### src/rtl/vec_pkg.sv
// -----------------------------------------------------------------------------
// vec_pkg
//   Shared definitions for the vector feeder: default vector geometry, FIFO
//   depth default, the feeder FSM state encoding and a small width helper.
//   Optional feature macro used by importers: VEC_FEEDER_ZERO_PAD_EN.
// -----------------------------------------------------------------------------
package vec_pkg;

   localparam int unsigned VEC_LEN_DEF    = 10;
   localparam int unsigned DATA_W_DEF     = 8;
   localparam int unsigned FIFO_DEPTH_DEF = 16;

   typedef enum logic [1:0] {
      ST_IDLE   = 2'd0,
      ST_START  = 2'd1,
      ST_STREAM = 2'd2,
      ST_PAD    = 2'd3
   } vec_state_t;

   // Counter width for a modulo-n counter; never narrower than one bit.
   function automatic int unsigned cnt_width(input int unsigned n);
      return (n > 1) ? $clog2(n) : 1;
   endfunction

endpackage

### src/rtl/sync_fifo.sv
// -----------------------------------------------------------------------------
// sync_fifo
//   Single-clock FIFO with occupancy output. DEPTH must be a power of two so
//   the read/write pointers wrap naturally modulo DEPTH.
//
// Ports
//   clk      in   clock
//   rst      in   asynchronous active-high reset (flushes pointers/level)
//   i_push   in   write i_data this cycle (ignored when full)
//   i_data   in   DATA_W write data
//   i_pop    in   advance the read pointer this cycle (ignored when empty)
//   o_data   out  DATA_W head entry (combinational read)
//   o_level  out  $clog2(DEPTH)+1 current occupancy
// -----------------------------------------------------------------------------
module sync_fifo #(
   parameter int unsigned DATA_W = 8,
   parameter int unsigned DEPTH  = 16
) (
   input  logic                     clk,
   input  logic                     rst,
   input  logic                     i_push,
   input  logic [DATA_W-1:0]        i_data,
   input  logic                     i_pop,
   output logic [DATA_W-1:0]        o_data,
   output logic [$clog2(DEPTH):0]   o_level
);

   localparam int unsigned AW = $clog2(DEPTH);
   localparam logic [AW:0] C_FULL = (AW+1)'(DEPTH);

   logic [DATA_W-1:0] r_mem [DEPTH];
   logic [AW-1:0]     r_wr_ptr;
   logic [AW-1:0]     r_rd_ptr;
   logic [AW:0]       r_level;
   logic              w_do_push;
   logic              w_do_pop;

   assign w_do_push = i_push && (r_level != C_FULL);
   assign w_do_pop  = i_pop  && (r_level != '0);

   always_ff @(posedge clk) begin
      if (w_do_push) begin
         r_mem[r_wr_ptr] <= i_data;
      end
   end

   always_ff @(posedge clk or posedge rst) begin
      if (rst) begin
         r_wr_ptr <= '0;
         r_rd_ptr <= '0;
         r_level  <= '0;
      end else begin
         if (w_do_push) begin
            r_wr_ptr <= r_wr_ptr + 1'b1;
         end
         if (w_do_pop) begin
            r_rd_ptr <= r_rd_ptr + 1'b1;
         end
         // Simultaneous push and pop leave the occupancy unchanged.
         if (w_do_push && !w_do_pop) begin
            r_level <= r_level + 1'b1;
         end else if (w_do_pop && !w_do_push) begin
            r_level <= r_level - 1'b1;
         end
      end
   end

   assign o_data  = r_mem[r_rd_ptr];
   assign o_level = r_level;

endmodule

### src/rtl/vec_feeder.sv
// -----------------------------------------------------------------------------
// vec_feeder
//   Buffers upstream elements in a FIFO and, whenever the core is idle and a
//   whole vector is buffered, emits a one-cycle vec_start followed by VEC_LEN
//   consecutive registered elements on next_in/next_valid.
//
//   Optional feature: define VEC_FEEDER_ZERO_PAD_EN to zero-pad vectors that
//   are terminated early by in_last. Without it in_last is ignored.
//
// Ports
//   clk         in   clock, rising edge
//   reset       in   asynchronous active-high reset
//   in_valid    in   upstream element valid
//   in_data     in   DATA_W upstream element
//   in_last     in   final element of a vector (qualified by in_valid)
//   in_ready    out  element accepted this cycle when in_valid is high
//   core_ready  in   core idle, able to take a new vector (sampled in IDLE)
//   vec_start   out  one-cycle pulse preceding a burst
//   next_in     out  DATA_W element presented to the core (0 when not valid)
//   next_valid  out  next_in valid
//   busy        out  high in START, STREAM and PAD
//   fifo_level  out  $clog2(FIFO_DEPTH)+1 FIFO occupancy
// -----------------------------------------------------------------------------
module vec_feeder
   import vec_pkg::*;
#(
   parameter int unsigned VEC_LEN    = VEC_LEN_DEF,
   parameter int unsigned DATA_W     = DATA_W_DEF,
   parameter int unsigned FIFO_DEPTH = FIFO_DEPTH_DEF
) (
   input  logic                          clk,
   input  logic                          reset,
   input  logic                          in_valid,
   input  logic [DATA_W-1:0]             in_data,
   input  logic                          in_last,
   output logic                          in_ready,
   input  logic                          core_ready,
   output logic                          vec_start,
   output logic [DATA_W-1:0]             next_in,
   output logic                          next_valid,
   output logic                          busy,
   output logic [$clog2(FIFO_DEPTH):0]   fifo_level
);

   localparam int unsigned LW = $clog2(FIFO_DEPTH) + 1;
   localparam int unsigned CW = cnt_width(VEC_LEN);

   localparam logic [LW-1:0] C_LVL_VEC  = LW'(VEC_LEN);
   localparam logic [LW-1:0] C_LVL_FULL = LW'(FIFO_DEPTH);
   localparam logic [CW-1:0] C_LAST_IDX = CW'(VEC_LEN - 1);

   vec_state_t        r_state;
   vec_state_t        w_state_nxt;
   logic [CW-1:0]     r_elem_cnt;
   logic [CW-1:0]     r_pop_cnt;
   logic [LW-1:0]     w_level;
   logic [DATA_W-1:0] w_fifo_dout;
   logic [DATA_W-1:0] w_fifo_din;
   logic [DATA_W-1:0] r_next_in;
   logic              r_next_valid;
   logic              w_in_ready;
   logic              w_push_up;
   logic              w_fifo_push;
   logic              w_pop;
   logic              w_early_last;
   logic              w_pad_entry;
   logic              w_pad_push;
   logic              w_pad_done;

   assign w_push_up = in_valid && w_in_ready;

`ifdef VEC_FEEDER_ZERO_PAD_EN
   logic              r_pad_pend;
   logic [CW-1:0]     r_pad_cnt;

   assign w_early_last = w_push_up && in_last && (r_elem_cnt != C_LAST_IDX);
   assign w_pad_entry  = r_pad_pend || w_early_last;
   assign w_pad_push   = (r_state == ST_PAD) && (w_level != C_LVL_FULL);
   assign w_pad_done   = w_pad_push && (r_pad_cnt == CW'(1));

   // An early in_last seen during START/STREAM is remembered and padded once
   // the burst finishes; upstream is held off meanwhile so the zeros land
   // directly behind the short vector.
   assign w_in_ready = !reset && (w_level != C_LVL_FULL) &&
                       (r_state != ST_PAD) && !r_pad_pend;

   always_ff @(posedge clk or posedge reset) begin
      if (reset) begin
         r_pad_pend <= 1'b0;
         r_pad_cnt  <= '0;
      end else begin
         if (r_state == ST_IDLE) begin
            r_pad_pend <= 1'b0;
         end else if (w_early_last) begin
            r_pad_pend <= 1'b1;
         end

         if (w_early_last) begin
            r_pad_cnt <= C_LAST_IDX - r_elem_cnt;
         end else if (w_pad_push) begin
            r_pad_cnt <= r_pad_cnt - 1'b1;
         end
      end
   end
`else
   logic w_unused;

   assign w_unused     = in_last;
   assign w_early_last = 1'b0;
   assign w_pad_entry  = 1'b0;
   assign w_pad_push   = 1'b0;
   assign w_pad_done   = 1'b0;
   assign w_in_ready   = !reset && (w_level != C_LVL_FULL) && (r_state != ST_PAD);
`endif

   assign w_fifo_push = w_push_up || w_pad_push;
   assign w_fifo_din  = w_pad_push ? '0 : in_data;

   // Because next_in is registered, the pop that feeds the first element
   // happens in START and the final STREAM cycle pops nothing; next_valid is
   // thus high for exactly the VEC_LEN STREAM cycles.
   assign w_pop = (r_state == ST_START) ||
                  ((r_state == ST_STREAM) && (r_pop_cnt != C_LAST_IDX));

   sync_fifo #(
      .DATA_W (DATA_W),
      .DEPTH  (FIFO_DEPTH)
   ) u_fifo (
      .clk     (clk),
      .rst     (reset),
      .i_push  (w_fifo_push),
      .i_data  (w_fifo_din),
      .i_pop   (w_pop),
      .o_data  (w_fifo_dout),
      .o_level (w_level)
   );

   always_comb begin
      w_state_nxt = r_state;
      case (r_state)
         ST_IDLE: begin
            // Padding wins over starting a burst in the same cycle.
            if (w_pad_entry) begin
               w_state_nxt = ST_PAD;
            end else if (core_ready && (w_level >= C_LVL_VEC)) begin
               w_state_nxt = ST_START;
            end
         end
         ST_START: begin
            w_state_nxt = ST_STREAM;
         end
         ST_STREAM: begin
            if (r_pop_cnt == C_LAST_IDX) begin
               w_state_nxt = ST_IDLE;
            end
         end
         ST_PAD: begin
            if (w_pad_done) begin
               w_state_nxt = ST_IDLE;
            end
         end
         default: begin
            w_state_nxt = ST_IDLE;
         end
      endcase
   end

   always_ff @(posedge clk or posedge reset) begin
      if (reset) begin
         r_state <= ST_IDLE;
      end else begin
         r_state <= w_state_nxt;
      end
   end

   always_ff @(posedge clk or posedge reset) begin
      if (reset) begin
         r_pop_cnt <= '0;
      end else if (r_state == ST_STREAM) begin
         r_pop_cnt <= r_pop_cnt + 1'b1;
      end else begin
         r_pop_cnt <= '0;
      end
   end

   // Position inside the vector being pushed; an early in_last (pad build
   // only) restarts it because the remainder of the vector is zero-filled.
   always_ff @(posedge clk or posedge reset) begin
      if (reset) begin
         r_elem_cnt <= '0;
      end else if (w_push_up) begin
         if (w_early_last || (r_elem_cnt == C_LAST_IDX)) begin
            r_elem_cnt <= '0;
         end else begin
            r_elem_cnt <= r_elem_cnt + 1'b1;
         end
      end
   end

   always_ff @(posedge clk or posedge reset) begin
      if (reset) begin
         r_next_valid <= 1'b0;
         r_next_in    <= '0;
      end else begin
         r_next_valid <= w_pop;
         r_next_in    <= w_pop ? w_fifo_dout : '0;
      end
   end

   assign in_ready   = w_in_ready;
   assign vec_start  = (r_state == ST_START);
   assign next_valid = r_next_valid;
   assign next_in    = r_next_in;
   assign busy       = (r_state != ST_IDLE);
   assign fifo_level = w_level;

endmodule

### config.mk
export PLATFORM = ihp-sg13g2
export DESIGN_NAME = vec_feeder
export DESIGN_NICKNAME = d
export VERILOG_FILES = /design/src/rtl/vec_pkg.sv /design/src/rtl/sync_fifo.sv /design/src/rtl/vec_feeder.sv
export SDC_FILE = /design/constraint.sdc
export NUM_CORES = 1
export LEC_CHECK = 0
export BUFFER_PORTS_ARGS = -buffer_cell sg13g2_buf_4
export CAP_MARGIN = 20
export CORE_MARGIN = 20
export CORE_UTILIZATION = 45
export CTS_CLUSTER_DIAMETER = 40
export CTS_CLUSTER_SIZE = 6
export DETAILED_ROUTE_END_ITERATION = 8
export PLACE_DENSITY = 0.59
export SETUP_SLACK_MARGIN = 0.4
export SLEW_MARGIN = 40
export SYNTH_ARGS = -nofsm -noshare
export SYNTH_HDL_FRONTEND = slang
export SYNTH_SLANG_ARGS = --single-unit
### constraint.sdc
create_clock -name clk -period 1.55 [get_ports clk]
set_clock_uncertainty 0.15 [all_clocks]
set_input_delay 0.155 -clock clk [delete_from_list [all_inputs] [get_ports clk]]
set_output_delay 0.155 -clock clk [all_outputs]
set_load 0.01 [all_outputs]
==> results list, run 1 <==
* Status: finished with violations
- The final reports fail on max-fanout violations.
* Cell area after placement: 14360 µm²
- Core Box Area: 29390 µm²
- Top cell type by total area after synthesis: sg13g2_dfrbpq_1
- The die covers 45410 µm².
- The clock passes through at most 3 buffers.
- The max-fanout violation count came to 1.
- Maximum resistive drop on vdd: 0.01530 V
- Place WS: -0.02416 ns
- Total DRC errors in the routed layout: 0
- Clock transition at the registers of the reported paths: 0.03 ns
* Power density relative to cell area: 1009 nW/µm²
- Most Frequent Cell on Critical Path: sg13g2_buf_8
* Capture point of the worst reg-to-reg path: u_fifo.r_mem[4][0]
* H-tree lvl count: 5
- The path class of the tightest hold or removal check is in2reg.
* Smallest hold slack: 0.01258 ns
- Cells after Synth: 492
- Entering global routing, the biggest net connects 17 pins.
- Width of the chip: 213.1 µm
- Filler Cells Inserted: 1449
* Critical path's top delay family: simple AND/OR/NAND/NOR gates
- After floorplanning, the core was divided into 45 placement rows.
- For this configuration, the core starts out at a cell density of 45.88%.
* Number of clock sinks: 156
* Post-Syn Area: 13480 µm²
- Summing the areas of all xor and xnor instances in the mapped netlist gives 1.722% of the synthesized area.
- Summed over its instances, the top area cell type makes up 56.68% of the synthesized netlist area.
* Well-Tap Cells: 0
- Largest fanout on the critical path: 8
* Total Nets Final: 763
- Nature of the critical path startpoint: flip-flop
* Final number of hold-violating endpoints: 0
- The post-route netlist has 21.59% of its cells at a drive strength greater than 1.
- Buffers placed on the I/O ports in this run total 28.
* Path depth of the worst reg2reg path: 7
* Post-route Metal2 wirelength: 11.85 mm
- Leakage: 918.4 nW
* Seq/Total Area, Yosys: 56.68%
* Wire length of the first global-routing pass: 33.27 mm
- Once detailed placement completed, the half-perimeter wirelength came to 15.28 mm.
- Together, buffers and inverters on the worst path number 2.
- Worst min-delay path startpoint: in_data[5]
- Count of cell types in the netlist: 31
* Detailed-router iteration count before antenna repair: 4
- Biggest cell delay along the critical path: 0.24 ns
- At the worst endpoint, the arrival time is 1.47 ns.
- After synthesis, the share of cell area in mux cells is 26.67%.
* Clock buffer count from CTS: 49
- Vias after detailed routing: 4297
- Across the whole layout, storage elements account for 7655 µm².
- The setup path with the least slack is of type reg2reg.
- TritonCTS built the clock tree.
- In this run the vertical extent of the chip is 213.1 µm.
- At the end of routability-driven placement, the weighted congestion stood at 0.4699.
- At the later pin of the worst-skew pair, clock insertion delay measures 0.37 ns.
* Wire length on Metal4: 103 µm
- Hold-critical path endpoint: u_fifo.r_mem[13][5]
* Most frequent cells in the layout: 149 x sg13g2_dfrbpq_1, 131 x sg13g2_mux2_1, 128 x sg13g2_tiehi
* Main combinational cell family by area after synthesis: multiplexers
- The worst hold path was traced through 3 stages.
- Max-Slew Margin vs Limit: 85.98%
- Number of pins with negative max-slew slack in the final report: 0
* Area added between synthesis and finish: 25.79%
* Synth Warn #: 1
- Congestion Overflow GR: 0
- Among all stages on the critical path, the largest delay is contributed by sg13g2_or4_2.
* Flip-flop and latch count after synthesis: 156
* DR WL Metal3: 9.710 mm
- Most frequent standard cell in the layout excluding fill and tap cells: sg13g2_dfrbpq_1
- I/O Pins: 30
* Final critical path time including I/O delays and setup: 1.373 ns
- 0 antenna diodes ended up in the layout.
* Required time of the critical path: 1.65 ns
* Global-route total usage across every layer: 6.537%
- Dividing the detail-routed wire length by the instance count gives 28.70 µm.
- Part of the cycle the worst path needs: 88.58%
- Via count of the first global-routing pass: 4806
- Finished Cell Area: 16960 µm²
- Via/cell ratio: 5.691
* Reg2Reg Setup Slack: 0.18 ns
- Biggest area contributors in the synthesized netlist: sg13g2_dfrbpq_1 57%, sg13g2_mux2_1 18%, sg13g2_mux4_1 9.0%
- Summing all multi-input logic gate instances after layout gives 4919 µm².
* MaxCap Viol Count: 0
- Setup repair after global routing missed its margin: true
* Antenna-violating nets left: 0
- Derived from the worst setup path, the maximum achievable clock frequency is 0.7283 GHz.
* Cells along the critical path: a21oi_2 -> and2_2 -> nand2_2 -> buf_8 -> or4_2 -> buf_8 -> mux2_1
* Simple logic cell fraction of the synthesized area: 4.858%
* Reg2Reg Launch Point: r_state[1]
- The first routing iteration left 95 violations.
- CP endpoint kind: flip-flop
* Post-layout utilization of the core: 57.71%
- Routed wire length: 21.67 mm
* Setup violation total in the final timing report: 0
- CTS placed an instance of sg13g2_buf_8 at the clock tree root.
- Final worst setup slack: 0.1770 ns
- In this run the mean area of a mapped cell was 27.41 µm².
- Summing the areas of all compound-gate instances in the mapped netlist gives 2.700% of the synthesized area.
- Antenna violations before repair: 0
- For the pin with the worst max-slew slack, the measured transition is 0.3515 ns.
-- cells in the mapped netlist (all sizes together) --
master	instances
dfrbpq	156
mux2	131
buf	55
mux4	32
a22oi	18
a21oi	12
xnor2	12
nor3	10
and2	8
nand2	8
nor2	8
nand2b	6
nand3	6
inv	5
a21o	4
or4	4
xor2	4
nor4	3
or2	3
nand4	2
nor2b	2
and4	1
o21ai	1
tiehi	1
-- report_power, final --
group	total, mW	switching (mW)	internal [mW]
combinational	4.25	1.56	2.69
sequential	8.43	0.639	7.79
clock	4.44	1.35	3.09
-- timing repair --
| action | CTS | global route |
|---|---|---|
| setup buffers | 36 | 7 |
| endpoints found under the hold margin | 56 | 0 |
| pin swaps | 22 | 23 |
| hold buffers | 9 | 0 |
| resized for setup | 42 | 28 |
| endpoints found under the setup margin | 150 | 156 |
| gates cloned | 0 | 0 |
-- through the flow --
step | power [mW] | setup TNS, ns | std cells
final | 17.12 | 0 | 755
after global routing | 17.82 | 0 | 755
after CTS | 17.08 | 0 | 748
after detailed placement | 12.18 | -0.1375 | 647
after global placement | 12.08 | -0.1631 | 647
after floorplan | 11.43 | 0 | 619
-- worst max path at each step --
stage | end | slack (ns) | start | cells after the start
2_1_floorplan | u_fifo.r_mem[0][0] | 0.24 | u_fifo.o_level[1] | 8
3_3_place_gp | u_fifo.r_mem[7][1] | -0.02 | reset | 7
3_5_place_dp | u_fifo.r_mem[7][4] | -0.02 | reset | 7
4_1_cts | u_fifo.r_mem[4][7] | 0.15 | r_state[1] | 7
5_1_grt | in_ready | 0.1 | u_fifo.o_level[1] | 5
6_report | u_fifo.r_mem[4][0] | 0.18 | r_state[1] | 7
-- per-layer routing --
| layer | global-route usage (%) | part of all wire [%] | vias to the layer above |
|---|---|---|---|
| Metal3 | 10.70 | 45 | 20 |
| Metal2 | 15.97 | 55 | 1942 |
| Metal4 | 0.05905 | 0.48 | 0 |
| Metal1 | - | - | 2335 |
| Metal5 | 0 | 0 | - |
-- tightest hold or removal path: cells and delay by family --
kind                   cells  cell delay [ns]
multiplexers               1             0.14
buffers and inverters      2             0.20
-- cell families (layout without fill, tap and decap cells) --
logic type             count (synthesis)  in the layout
XOR/XNOR                              16             16
AND/OR/NAND/NOR                       61             61
AO/OA/AOI/OAI                         35             35
multiplexers                         163            163
buffers and inverters                 60            196
flip-flops                           156            156
other                                  1            128
-- layout make-up --
| class | count | area share (%) |
|---|---|---|
| sequential | 156 | 45.13 |
| clock inverter | 4 | 0.1284 |
| timing repair buffer | 135 | 11.10 |
| multi-input combinational | 275 | 29.00 |
| clock buffer | 52 | 8.996 |
| tie | 128 | 5.477 |
| inverter | 5 | 0.1711 |
-- sequential cells by signal (all words and copies together) (netlist names) --
register,flops
next_valid,1
next_in,8
r_state,2
u_fifo.r_rd_ptr,4
u_fifo.r_wr_ptr,4
u_fifo.o_level,5
r_pop_cnt,4
u_fifo.r_mem,128
Note: power is estimated with default switching activity, not from simulation.
==> run 2, diff against run 1 <==
Settings changed: BUFFER_PORTS_ARGS -buffer_cell sg13g2_buf_4 to -buffer_cell sg13g2_buf_2.
==> run 2 against run 1 <==
The flow still finishes with violations (max-fanout violations). Core utilization decreased by 0.30 points. Non-clock buffer count increased by 3. Clock power barely moved. Largest power group unchanged. Register-to-register slack lost 0.02 ns. Flip-flop and latch count is the same. Via count rose by 0.44%. Sequential power is essentially flat. Cell area decreased by 0.51%. Total power up 0.38%. Worst hold slack better by 0.12 ns. Global-route usage is 0.13 points higher. Worst setup slack lost 0.022 ns.
==> results list, run 2 (synthesis gave the netlist of run 1 again) <==
- The flow ran to the end, but the final reports show violations.
* Failing checks: max-fanout violations
- The path with the worst hold slack has its endpoint at u_fifo.r_wr_ptr[0].
* Clock buffer count from CTS: 49
- In this run the most critical hold path is launched from in_valid.
* H-tree lvl count: 5
* Post-route Metal2 wirelength: 12.04 mm
- The floorplan step set the die height to 213.1 µm.
- Entering global routing, the biggest net connects 17 pins.
- Summed over all cells, the static leakage comes to 919.3 nW.
* Initial core utilization: 45.88%
* Metal2 demand-to-capacity share in global routing: 16.45%
* MaxCap Viol Count: 0
* Number of buffers on the longest clock path: 3
- The post-route netlist has 21.56% of its cells at a drive strength greater than 1.
* Final weighted congestion in routability-driven placement: 0.4714
- The library cell used most frequently in the layout, excluding fill and tap cells, is sg13g2_dfrbpq_1.
* Fmax: 0.7169 GHz
- The min-delay analysis places its worst path in the category in2reg.
- After clock tree synthesis, the clock-pin slew on the worst setup and hold paths is 0.03 ns.
- The count of buffers added on input and output ports is 28.
* I/O Pins: 30
- Reg2Reg Launch Point: r_state[1]
- Combinational group share of total power: 25.1%
- Grouping stages by cell kind, the critical path spends the most delay in buffers and inverters.
* Well-Tap Cells: 0
- At the worst endpoint, the arrival time is 1.49 ns.
- Max-Slew Margin vs Limit: 84.44%
- Final number of hold-violating endpoints: 0
- Setup violations remaining at the end of the flow were counted as 0.
- Summed over all layers, the global routing overflow is 0.
- Part of the cycle the worst path needs: 89.99%
- Filler Cells Inserted: 1452
* Wire length on Metal4: 67 µm
- CP endpoint kind: flip-flop
* Clock tree from TritonCTS: built
* Routed wire length: 21.83 mm
- Type of the setup path with the least slack: reg2reg
* Number of cell rows: 45
- Pins over their fanout limit: 1
- The first global-routing pass estimated 34.07 mm of wire.
* Final-layout setup total negative slack: 0 ns
* Violation count after the first detailed-routing iteration: 128
- Path depth of the worst reg2reg path: 9
- The design draws 17.18 mW.
- After detailed routing, the average wire length per cell comes to 28.87 µm.
- OpenSTA, run right after detailed placement, puts the worst setup slack at 0.01543 ns.
- HPWL after detailed placement: 15.37 mm
- For flop-to-flop paths, the worst setup slack is 0.16 ns.
* Number of pins with negative max-slew slack in the final report: 0
- Finished Cell Area: 16880 µm²
- The tightest hold path in the finished design has a slack of 0.1337 ns.
* Antenna violations before repair: 0
- Cell area after placement: 14260 µm²
- Biggest cell delay along the critical path: 0.18 ns
* Nature of the critical path startpoint: flip-flop
- For this design, the sink count on the clock tree is 156.
- Traced cell by cell, the critical path runs through buf_2 -> buf_8 -> buf_1 -> buf_2 -> nand2b_2 -> a22oi_1 -> buf_8 -> mux2_1 -> xor2_1.
* Number of inserted diodes: 0
- Required time of the critical path: 1.64 ns
* Total net switching power: 3.598 mW
- Metal2 is the most crowded layer.
- Dividing total power by cell area gives a power density of 1018 nW/µm².
- Internal power comes to 13.59 mW.
- The tree is rooted in a sg13g2_buf_8.
* Antenna-violating nets left: 0
- Global routing consumed, over all layers together, 6.666% of the routing resources.
- In the routed design, unresolved DRC markers number 0.
- The slowest stage of the critical path is the sg13g2_dfrbpq_2 cell.
* Register area: 7653 µm²
* Metal3 GRT Util: 10.84%
- Core Box Area: 29390 µm²
- Subtracting the final worst setup slack from the clock period gives 1.395 ns.
- Most frequent cells in the layout: 150 x sg13g2_dfrbpq_1, 131 x sg13g2_mux2_1, 128 x sg13g2_tiehi
* Area of the die: 45410 µm²
* Via/cell ratio: 5.709
* Metal4 global-route usage: 0%
- Clock latency on the worst-skew pair, taken at its later pin, is 0.37 ns.
- Clock power share: 25.8%
- Detailed-router iteration count before antenna repair: 4
- Of all nets on the critical path, the largest fanout is 6.
* Fraction of power consumed by sequential logic: 49.1%
- Setup repair after global routing missed its margin: true
- Area added between synthesis and finish: 25.15%
* Final worst setup slack: 0.1551 ns
- Measured along the x axis, the die boundary spans 213.1 µm.
* DR WL Metal3: 9.715 mm
- VDD sags by at most 0.01046 V.
- Flip-flop count of the largest register after layout: 128
* Worst hold stages: 6
- The endpoint identified for the worst register-to-register timing path is u_fifo.o_level[1].
- The register with the most flip-flops in the final layout is u_fifo.r_mem.
- Vias after detailed routing: 4316
- Area of the multi-input gates: 4921 µm²
* Total Nets Final: 766
* Via count of the first global-routing pass: 4915
* Switching fraction of total power: 20.94%
- At the pin with the least slew margin, the transition time is 0.3901 ns.
* Buffering stage count on the worst path with inverters included: 5
==> run 2: cell count changes in the layout (fill, tap and decap cells not counted), sizes merged <==
cell / previous run / this run
dlygate4sd3: 9 / 10
==> run 2: layout make-up <==
type                       instances  share of cell area (%)
inverter                           5                  0.1720
tie                              128                   5.505
multi-input combinational        275                   29.16
sequential                       156                   45.35
timing repair buffer             138                   10.73
clock inverter                     4                  0.1290
clock buffer                      50                   8.956
==> run 2: power by group through the flow <==
stage / Clock, mW / Combinational, mW / Sequential, mW
floorplan: 0 / 3.20 / 8.23
global placement: 0 / 3.61 / 8.44
detailed placement: 0 / 3.66 / 8.51
CTS: 4.47 / 4.14 / 8.46
global route: 4.66 / 4.65 / 8.57
finish: 4.43 / 4.32 / 8.43
==> run 2: how the worst max path moves through the flow <==
stage	start	endpoint	slack, ns	depth (start not counted)
floorplan	u_fifo.o_level[1]	u_fifo.r_mem[0][0]	0.24	8
global placement	reset	u_fifo.r_mem[6][3]	0.03	8
detailed placement	u_fifo.o_level[1]	u_fifo.r_mem[7][1]	0.02	8
CTS	r_state[1]	u_fifo.r_mem[4][0]	0.16	7
global route	r_state[1]	vec_start	0.08	7
finish	r_state[1]	u_fifo.o_level[1]	0.16	9
==> run 2: layer usage <==
metal / vias up / part of all wire, %
Metal1: 2337 / -
Metal2: 1957 / 55
Metal3: 22 / 45
Metal4: 0 / 0.31
Metal5: - / 0
==> run 2: tightest hold or removal path: cells and delay by family <==
family,cells,cell delay (ns)
buffers and inverters,3,0.23
and+or+nand+nor,2,0.15
xor gates and xnor gates,1,0.07
==> run 2: stage by stage <==
stage / util (%) / instances
floorplan: - / 619
global placement: 48.51 / 650
detailed placement: 48.51 / 650
CTS: 56.60 / 743
global route: 57.41 / 756
finish: 57.41 / 756
==> run 2: repair_timing <==
action,CTS,global route
pin swaps,17,11
setup buffers,29,13
gates resized for setup,51,24
hold buffers,10,0
endpoints found under the setup margin,150,155
hold endpoints to repair,61,0
==> run 3, diff against run 2 <==
Clock period 1.55 ns to 1.3 ns, I/O delays scaled along.
==> run 3 against run 2 <==
The flow finishes with violations (max-fanout violations, negative setup slack). Worst setup slack lost 0.19 ns. Worst hold slack lost 0.092 ns. Core utilization grew 1.3 points. Fmax grew 4.8%. First-iteration DRC count grew 42%. Die area is the same. Critical endpoint is now u_fifo.r_mem[5][1]. Highest routed layer unchanged.
==> results list, run 3 (synthesis gave the netlist of run 1 again) <==
- Total DRC errors in the routed layout: 0
- The final reports fail on max-fanout violations, negative setup slack.
* Type of the setup path with the least slack: reg2reg
- Required time of the critical path: 1.40 ns
- Setup slack on the worst reg-to-reg path comes out at -0.03 ns.
* Most Frequent Cell on Critical Path: sg13g2_buf_8
* Well-Tap Cells: 0
* Internal power component: 16.54 mW
- Along the worst path, the maximum fanout reaches 8.
- Chip height: 213.1 µm
- STA classifies the critical path endpoint as a flip-flop.
- Hold-critical path endpoint: u_fifo.r_wr_ptr[0]
- Area of the die: 45410 µm²
* Setup repair after global routing missed its margin: true
* H-tree lvl count: 5
- Number of buffer cells added on primary ports: 28
- For this run, the detailed router's first-pass iteration total came to 4.
* Part of the cycle the worst path needs: 102.4%
- Status: finished with violations
* Total Nets Final: 782
- Clock latency on the worst-skew pair: 0.37 ns
- Biggest cell delay along the critical path: 0.19 ns
- Filler Cells Inserted: 1422
- Most frequent standard cell in the layout excluding fill and tap cells: sg13g2_dfrbpq_1
- Cell area after placement: 14760 µm²
- Buffering stage count on the worst path with inverters included: 3
- Fmax: 0.7512 GHz
- Number of cell rows: 45
- Flip-flop count of the largest register after layout: 128
* Arrival time of data at the critical path endpoint: 1.43 ns
- 30 I/O pins were placed.
- Capture point of the worst reg-to-reg path: u_fifo.r_mem[5][1]
* Number of inserted diodes: 0
* Maximum number of pins on one net before global-route repair: 17
* Place WS: -0.08925 ns
- Max-Slew Margin vs Limit: 92.02%
- Reg2Reg Launch Point: r_state[0]
- Routability-driven placement finished with a final weighted congestion of 0.4702.
- Clock buffer count from CTS: 49
- Number of clock sinks: 156
* Slowest library cell on the worst path: sg13g2_dfrbpq_2
- Of the total power, the share spent switching nets is 21.03%.
- Antenna-violating nets left: 0
- Total power for the finished layout comes to 20.94 mW.
- Pins over their fanout limit: 1
- Setup violation total in the final timing report: 98
* Area added between synthesis and finish: 28.08%
- Width of the chip: 213.1 µm
* Critical path's top delay family: buffers and inverters
- MaxCap Viol Count: 0
- The number of antenna violations at the first check in global routing is 0.
* Global-route total usage across every layer: 6.886%
- The HPWL after detailed placement is 15.96 mm.
- At the pin with the least slew margin, the transition time is 0.2001 ns.
* Area of the multi-input gates: 4953 µm²
- The count of pins over their slew limit was 0.
- The total area inside the core boundary comes to 29390 µm².
- Final number of hold-violating endpoints: 0
* Most frequent cells in the layout: 149 x sg13g2_dfrbpq_1, 131 x sg13g2_mux2_1, 128 x sg13g2_tiehi
* Worst hold path class: in2reg
- Congestion Overflow GR: 0
- Worst hold stages: 6
- In the post-route analysis, the smallest setup slack over all paths is -0.03119 ns.
- The analysis attributes to net switching a power of 4.405 mW.
- Final critical path time including I/O delays and setup: 1.331 ns
- TritonCTS built the clock tree.
* Leakage: 907.3 nW
- Violation count after the first detailed-routing iteration: 182
- The final layout contains routed wiring with a total length of 22.40 mm.
* Power density relative to cell area: 1213 nW/µm²
- The register with the most flip-flops in the final layout is u_fifo.r_mem.
* Path depth of the worst reg2reg path: 8
- Combinational group share of total power: 26.8%
- The first global-routing pass estimated 35.19 mm of wire.
- Initial core utilization: 45.88%
- Cells along the critical path: a21oi_2 -> and2_2 -> nand2_2 -> buf_8 -> buf_16 -> nor3_2 -> buf_8 -> mux2_1
- Share of final-layout standard cells stronger than drive strength 1: 24.32%
* Number of buffers on the longest clock path: 3
* Fraction of power consumed by sequential logic: 47.9%
- STA classifies the critical path startpoint as a flip-flop.
- The worst-case IR drop observed on VDD is 0.03368 V.
- After detailed routing, the average wire length per cell comes to 28.98 µm.
* Clock Root Buffer: sg13g2_buf_8
- Registers take 7655 µm².
- Via/cell ratio: 5.752
- In this run, the clock network consumes 25.3% of the power.
* Finished Cell Area: 17270 µm²
- The via count of the first global-routing pass was 4993.
* Vias after detailed routing: 4446
* Worst min-delay path startpoint: in_valid
* Clock transition at the registers of the reported paths: 0.03 ns
[run 3: cell types whose count changed in the layout (fill, tap and decap cells not counted), moves of 2 or more]
cell           change
sg13g2_buf_8       +9
sg13g2_buf_2       +2
sg13g2_buf_16      +2
sg13g2_inv_1       -2
sg13g2_buf_1       +3
sg13g2_inv_2       +2
sg13g2_nor2_1      -5
sg13g2_nor2_2      +5
[run 3: power by group through the flow]
| stage | logic (mW) | registers, mW | clock network (mW) |
|---|---|---|---|
| finish | 5.61 | 10.0 | 5.30 |
| global route | 6.02 | 10.2 | 5.59 |
| CTS | 5.41 | 10.0 | 5.36 |
| detailed placement | 4.81 | 10.1 | 0 |
| global placement | 4.73 | 10.0 | 0 |
| floorplan | 4.01 | 9.81 | 0 |
[run 3: worst register-to-register path: stages (launching register included)]
cell and delay (ns):
sg13g2_dfrbpq_2 0.19, sg13g2_a21oi_2 0.08, sg13g2_and2_2 0.12, sg13g2_nand2_2 0.08, sg13g2_buf_8 0.11, sg13g2_buf_16 0.08
sg13g2_nor3_2 0.10, sg13g2_buf_8 0.13, sg13g2_mux2_1 0.17
[run 3: cell type report]
class | count | share of cell area (%)
sequential | 156 | 44.32
multi-input combinational | 275 | 28.68
timing repair buffer | 154 | 12.51
clock buffer | 51 | 8.793
tie | 128 | 5.379
inverter | 5 | 0.1891
clock inverter | 4 | 0.1261
[run 3: timing repair]
action                                  CTS  global route
hold endpoints to repair                 69             0
endpoints found under the setup margin  168           180
gates resized for setup                  43            32
pin swaps                                22            14
hold buffers                             10             0
setup buffers                            24             6
[run 3: per-layer routing]
metal	vias up	global-route usage, %	wire [µm]
Metal1	2371	-	-
Metal2	2045	16.57	11930
Metal3	30	11.51	10360
Metal4	0	0	112
Metal5	-	0	0
[run 3: how the worst max path moves through the flow]
stage | startpoint | end | cells past startpoint | slack (ns)
final | r_state[0] | u_fifo.r_mem[5][1] | 8 | -0.03
after global routing | r_state[0] | u_fifo.r_mem[12][2] | 8 | -0.12
after CTS | r_state[0] | u_fifo.r_mem[5][1] | 8 | -0.06
after detailed placement | reset | u_fifo.r_mem[5][1] | 9 | -0.09
after global placement | reset | u_fifo.r_mem[6][1] | 8 | -0.08
after floorplan | u_fifo.o_level[1] | u_fifo.r_mem[0][0] | 8 | -0.008
[run 3: through the flow]
step                      instances  setup TNS (ns)  hold slack (ns)  utilization (%)
after CTS                       767          -3.008          0.02347            57.93
after floorplan                 619        -0.06066           0.1294                -
after detailed placement        678          -5.350           0.1605            50.22
after global routing            773          -11.93          0.03380            58.76
after global placement          678          -5.451           0.1576            50.22
final                           773          -1.014          0.04206            58.76
